--- config.mk ---
export PLATFORM = asap7
export DESIGN_NAME = datapath_regfile
export DESIGN_NICKNAME = d
export VERILOG_FILES = /design/src/rtl/datapath_regfile.sv
export SDC_FILE = /design/constraint.sdc
export NUM_CORES = 2
export LEC_CHECK = 0
export ABC_AREA = 1
export BUFFER_PORTS_ARGS = -buffer_cell BUFx2_ASAP7_75t_R
export CAP_MARGIN = 40
export CORE_MARGIN = 1
export CORE_UTILIZATION = 30
export CORNER = BC
export CTS_CLUSTER_DIAMETER = 50
export DETAILED_ROUTE_END_ITERATION = 12
export PLACE_DENSITY = 0.45
export SLEW_MARGIN = 20
export SYNTH_ARGS = -nofsm -noshare
export SYNTH_HDL_FRONTEND = slang
export SYNTH_SLANG_ARGS = --single-unit
--- constraint.sdc ---
# times in ps, capacitances in fF
create_clock -name clk -period 1060 [get_ports clk]
set_input_delay 265 -clock clk [delete_from_list [all_inputs] [get_ports clk]]
set_output_delay 265 -clock clk [all_outputs]
set_load 1 [all_outputs]
--- src/rtl/datapath_regfile.sv ---
// rtl/datapath_regfile.sv - 32x32 register file, R0 zero, load-pending scoreboard with stall
// Optional same-cycle write-to-read forwarding when REGFILE_BYPASS_EN is defined.
module datapath_regfile #(
  parameter int DW   = 32,
  parameter int NREG = 32,
  parameter int AW   = $clog2(NREG),
  parameter int CW   = $clog2(NREG + 1)
) (
  input  logic          clk,
  input  logic          rst_n,
  input  logic [DW-1:0] D_data,
  input  logic [AW-1:0] DA,
  input  logic          RW,
  input  logic [AW-1:0] AA,
  input  logic [AW-1:0] BA,
  output logic [DW-1:0] A_data,
  output logic [DW-1:0] B_data,
  input  logic          ld_issue,
  input  logic [AW-1:0] ld_dest,
  input  logic          ld_done,
  output logic          stall,
  output logic [CW-1:0] pend_cnt
);

  logic [DW-1:0]   regs_q [NREG];
  logic [DW-1:0]   regs_d [NREG];
  logic [NREG-1:0] pend_q;
  logic [NREG-1:0] pend_d;
  logic [CW-1:0]   pend_cnt_q;
  logic [CW-1:0]   pend_cnt_d;

  logic wr_en;
  logic a_hit, b_hit;
  logic a_mask, b_mask;

  assign wr_en = RW && (DA != '0);

  always_comb begin
    regs_d = regs_q;
    if (wr_en) begin
      regs_d[DA] = D_data;
    end
  end

  // Clear is applied before set so a re-issued load to the same register wins.
  always_comb begin
    pend_d = pend_q;
    if (wr_en && ld_done) begin
      pend_d[DA] = 1'b0;
    end
    if (ld_issue && (ld_dest != '0)) begin
      pend_d[ld_dest] = 1'b1;
    end
    pend_d[0] = 1'b0;
  end

  always_comb begin
    pend_cnt_d = '0;
    for (int i = 0; i < NREG; i++) begin
      pend_cnt_d = pend_cnt_d + CW'(pend_d[i]);
    end
  end

  always_ff @(posedge clk or negedge rst_n) begin
    if (!rst_n) begin
      regs_q     <= '{default: '0};
      pend_q     <= '0;
      pend_cnt_q <= '0;
    end else begin
      regs_q     <= regs_d;
      pend_q     <= pend_d;
      pend_cnt_q <= pend_cnt_d;
    end
  end

`ifdef REGFILE_BYPASS_EN
  // rst_n gates forwarding so reads stay zero while reset is held.
  assign a_hit  = rst_n && wr_en && (DA == AA);
  assign b_hit  = rst_n && wr_en && (DA == BA);
  assign a_mask = a_hit && ld_done;
  assign b_mask = b_hit && ld_done;
`else
  assign a_hit  = 1'b0;
  assign b_hit  = 1'b0;
  assign a_mask = 1'b0;
  assign b_mask = 1'b0;
`endif

  assign A_data   = a_hit ? D_data : regs_q[AA];
  assign B_data   = b_hit ? D_data : regs_q[BA];
  assign stall    = (pend_q[AA] && (AA != '0) && !a_mask) ||
                    (pend_q[BA] && (BA != '0) && !b_mask);
  assign pend_cnt = pend_cnt_q;

endmodule

==> results.md <==
- M4 WL: 2714 um
- Fin area: 0.001089 mm2
- Pre-CTS setup slack: 146.4 ps
- Switching share of power: 34.63%
- H-tree levels: 2
- Yosys warning count: 1
- Final wirelength: 34750 um
- Clock Pin Slew Worst Setup and Hold Paths: 16 ps
- Async S/R FF share, synth: 100.0%
- GRT overflow: 0
- VDD IR max: 5.094 mV
- Die H: 59.90 um
- Hold WC Path Type: flop to flop
- Final hold slack: 50.03 ps
- CTS resizes: 0
- Violation count after the first detailed-route iteration: 1154
- Ports: 128
- Area Overhead vs Synth: 8.315%
- Worst skew pair latency: 88 ps
- Internal: 3.663 mW
- Vias per Instance: 8.920
- First-pass GRT wire length: 48080 um
- Row cnt: 214
- Routed len/inst: 4.093 um
- Reg2reg setup slack: 533 ps
- Hold Path Stages: 2
- Gate power share: 34.5%
- Final Hold Viols: 0
- Final setup fails: 0
- Seq pwr share: 38.7%
- Final #Nets: 7877
- Antenna Diode Count: 0
- Largest net degree at the start of global routing: 98
- Routed Antenna Nets: 0
- Max-cap viol count: 0
- Worst Tran Pin Value: 259.1 ps
- Root buffer cell: BUFx16f
- Worst setup SP type: input pin
- Clock sink count: 1028
- Die area: 0.003588 mm2
- Max-slew violations: 0
- Post-synth cell types: 32
- Worst-case clock buffer depth: 3
- HP Start: regs_q[100]
- Largest fanout on the critical path: 46
- Inserted Clock Buffers: 60
- Starting Density: 30.09%
- RR Startpoint: pend_q[8]
- Final min period: 915.1 ps
- Pleak: 515.7 nW
- Worst Setup Slack, final: 144.9 ps
- Post-DP HPWL: 20240 um
- CP Data Arrival Time: 650 ps
- GPL Wtd Cong: 0.5596
- Pwr Density: 5146 mW/mm2
- Vias in the first global route: 64580
- Synth Instances: 7093
- Placed cell areas: 0.001052 mm2
- Syn Area/Cell: 0.1418 um2
- Nature of the critical path endpoint: output port
- WHS Endpoint: regs_q[100]
- Tot GR Track Use: 11.27%
- FMAX: 1093 MHz
- Ratio of final minimum period to clock period: 86.33%
- Ratio of cells with drive above 1 in the final layout: 21.16%
- # DRC: 0
- Top FF cell, synth: DFFASRHQNx1
- Number of port buffers: 126
- Net Switching: 1.941 mW
- FF-to-FF path depth: 19
- R2R Path End: pend_cnt[3]
- Post-CTS Hold Buffers: 0
- Via count: 75730
- RSZ-0062 raised after global routing: no
- Routed length on M3: 17620 um
- #FFs+latches synth: 1028
- Part of the power in the clock network: 26.8%
- Number of fill cells: 15370
- Clock Skew: 10.88 ps
- 1st-pass router iterations: 4
- M2 wire length: 13740 um
- Post-route setup TNS: 0 ps
- Sequential area share after synthesis: 38.75%
- Setup bufs post-CTS: 0
- Post-Synthesis Cell Area: 0.001006 mm2
- CTS tree: built
- Crit path required time: 795 ps
- Slew Limit Headroom: 19.05%
- Critical path class: input pin to output port
- Die Wd: 59.90 um
- Outcome: finished, final reports clean
- Core area: 0.003342 mm2
[Yosys cell counts, types with 4 or more instances]
| cell type | n | area share, % |
|---|---|---|
| AND2x2 | 458 | 4.0 |
| AO21x1 | 865 | 7.5 |
| NOR2x2 | 8 | 0.12 |
| NAND2x2 | 16 | 0.23 |
| BUFx2 | 631 | 4.6 |
| AOI21x1 | 813 | 9.4 |
| BUFx3 | 49 | 0.43 |
| OA21x2 | 689 | 7.0 |
| XOR2x2 | 5 | 0.080 |
| AOI211x1 | 448 | 7.8 |
| NAND2x1 | 795 | 6.9 |
| NOR2x1 | 422 | 3.7 |
| BUFx4 | 7 | 0.071 |
| OAI21x1 | 666 | 7.7 |
| BUFx5 | 12 | 0.14 |
| AND3x1 | 18 | 0.16 |
| DFFASRHQNx1 | 1028 | 39 |
| INVx1 | 95 | 0.41 |
| BUFx6f | 4 | 0.058 |
| FAx1 | 24 | 0.49 |
| BUFx4f | 26 | 0.30 |
[kinds of logic after synthesis]
logic type | synth area share (%)
buffers and inverters | 6.037
xor gates and xnor gates | 0.09569
and+or+nand+nor | 15.11
AOI/OAI and AO/OA | 39.48
other | 0.008699
adders and majority gates | 0.5133
DFF | 38.75
[per-stage QoR]
stage	util [%]	std cells	total power, mW
CTS	32.50	8480	5.617
global placement	31.24	8344	4.122
detailed placement	31.47	8368	4.116
global route	32.60	8490	5.777
floorplan	-	8120	3.845
finish	32.60	8490	5.605
[power by group through the flow]
stage / sequential, mW / combinational [mW] / clock (mW)
finish: 2.17 / 1.93 / 1.50
global route: 2.19 / 2.02 / 1.57
CTS: 2.17 / 1.93 / 1.52
detailed placement: 2.20 / 1.92 / 0
global placement: 2.20 / 1.92 / 0
floorplan: 2.15 / 1.69 / 0
[registers in the layout (all words and copies together) (netlist names)]
| signal | count |
|---|---|
| pend_cnt | 5 |
| pend_q | 31 |
| regs_q | 992 |
[final cells by class]
type	instances	area [um2]	area share, %
timing repair buffer	344	40.90	3.755
tap	644	18.78	1.724
multi-input combinational	5234	555.7	51.02
tie	1029	45.01	4.132
clock inverter	14	2.100	0.1928
clock buffer	98	32.25	2.961
sequential	1028	389.7	35.78
inverter	99	4.739	0.4350
[worst max-delay path, stage by stage]
cell     delay (ps)
BUFx8            18
INVx3            61
BUFx16f          37
BUFx6f           30
AO21x1           40
AOI21x1          11
OAI21x1          11
AOI21x1          14
OAI21x1          12
NAND2x1          15
BUFx2            18
[placed cells by master, fill, tap and decap left out, types with 2 or more instances in the layout]
master,instances
AND2x2,458
AND3x1,18
AO21x1,865
AOI211x1,448
AOI21x1,813
BUFx12,12
BUFx16f,39
BUFx2,127
BUFx24,57
BUFx3,120
BUFx5,2
BUFx6f,67
BUFx8,18
CKINVDCx16,2
DFFASRHQNx1,1028
FAx1,24
INVx1,85
INVx2,5
INVx3,13
INVx4,3
INVx5,3
MAJx2,2
NAND2x1,786
NAND2x2,25
NOR2x1,420
NOR2x2,10
OA21x2,689
OAI21x1,666
TIEHIx1,1028
XOR2x2,5
[layer usage]
metal  GRT usage (%)  share of wire (%)
M5             1.363                1.8
M7                 0                  0
M2             26.74                 40
M4             2.364                7.8
M6            0.1324               0.13
M3             24.08                 51
[worst max path at each step]
stage | from | end | depth (start not counted)
2_1_floorplan | DA[1] | pend_cnt[3] | 26
3_3_place_gp | DA[4] | pend_cnt[3] | 25
3_5_place_dp | DA[3] | pend_cnt[3] | 25
4_1_cts | AA[0] | A_data[13] | 11
5_1_grt | AA[0] | A_data[31] | 11
6_report | AA[0] | A_data[31] | 11
Note: power is estimated with default switching activity, not from simulation.
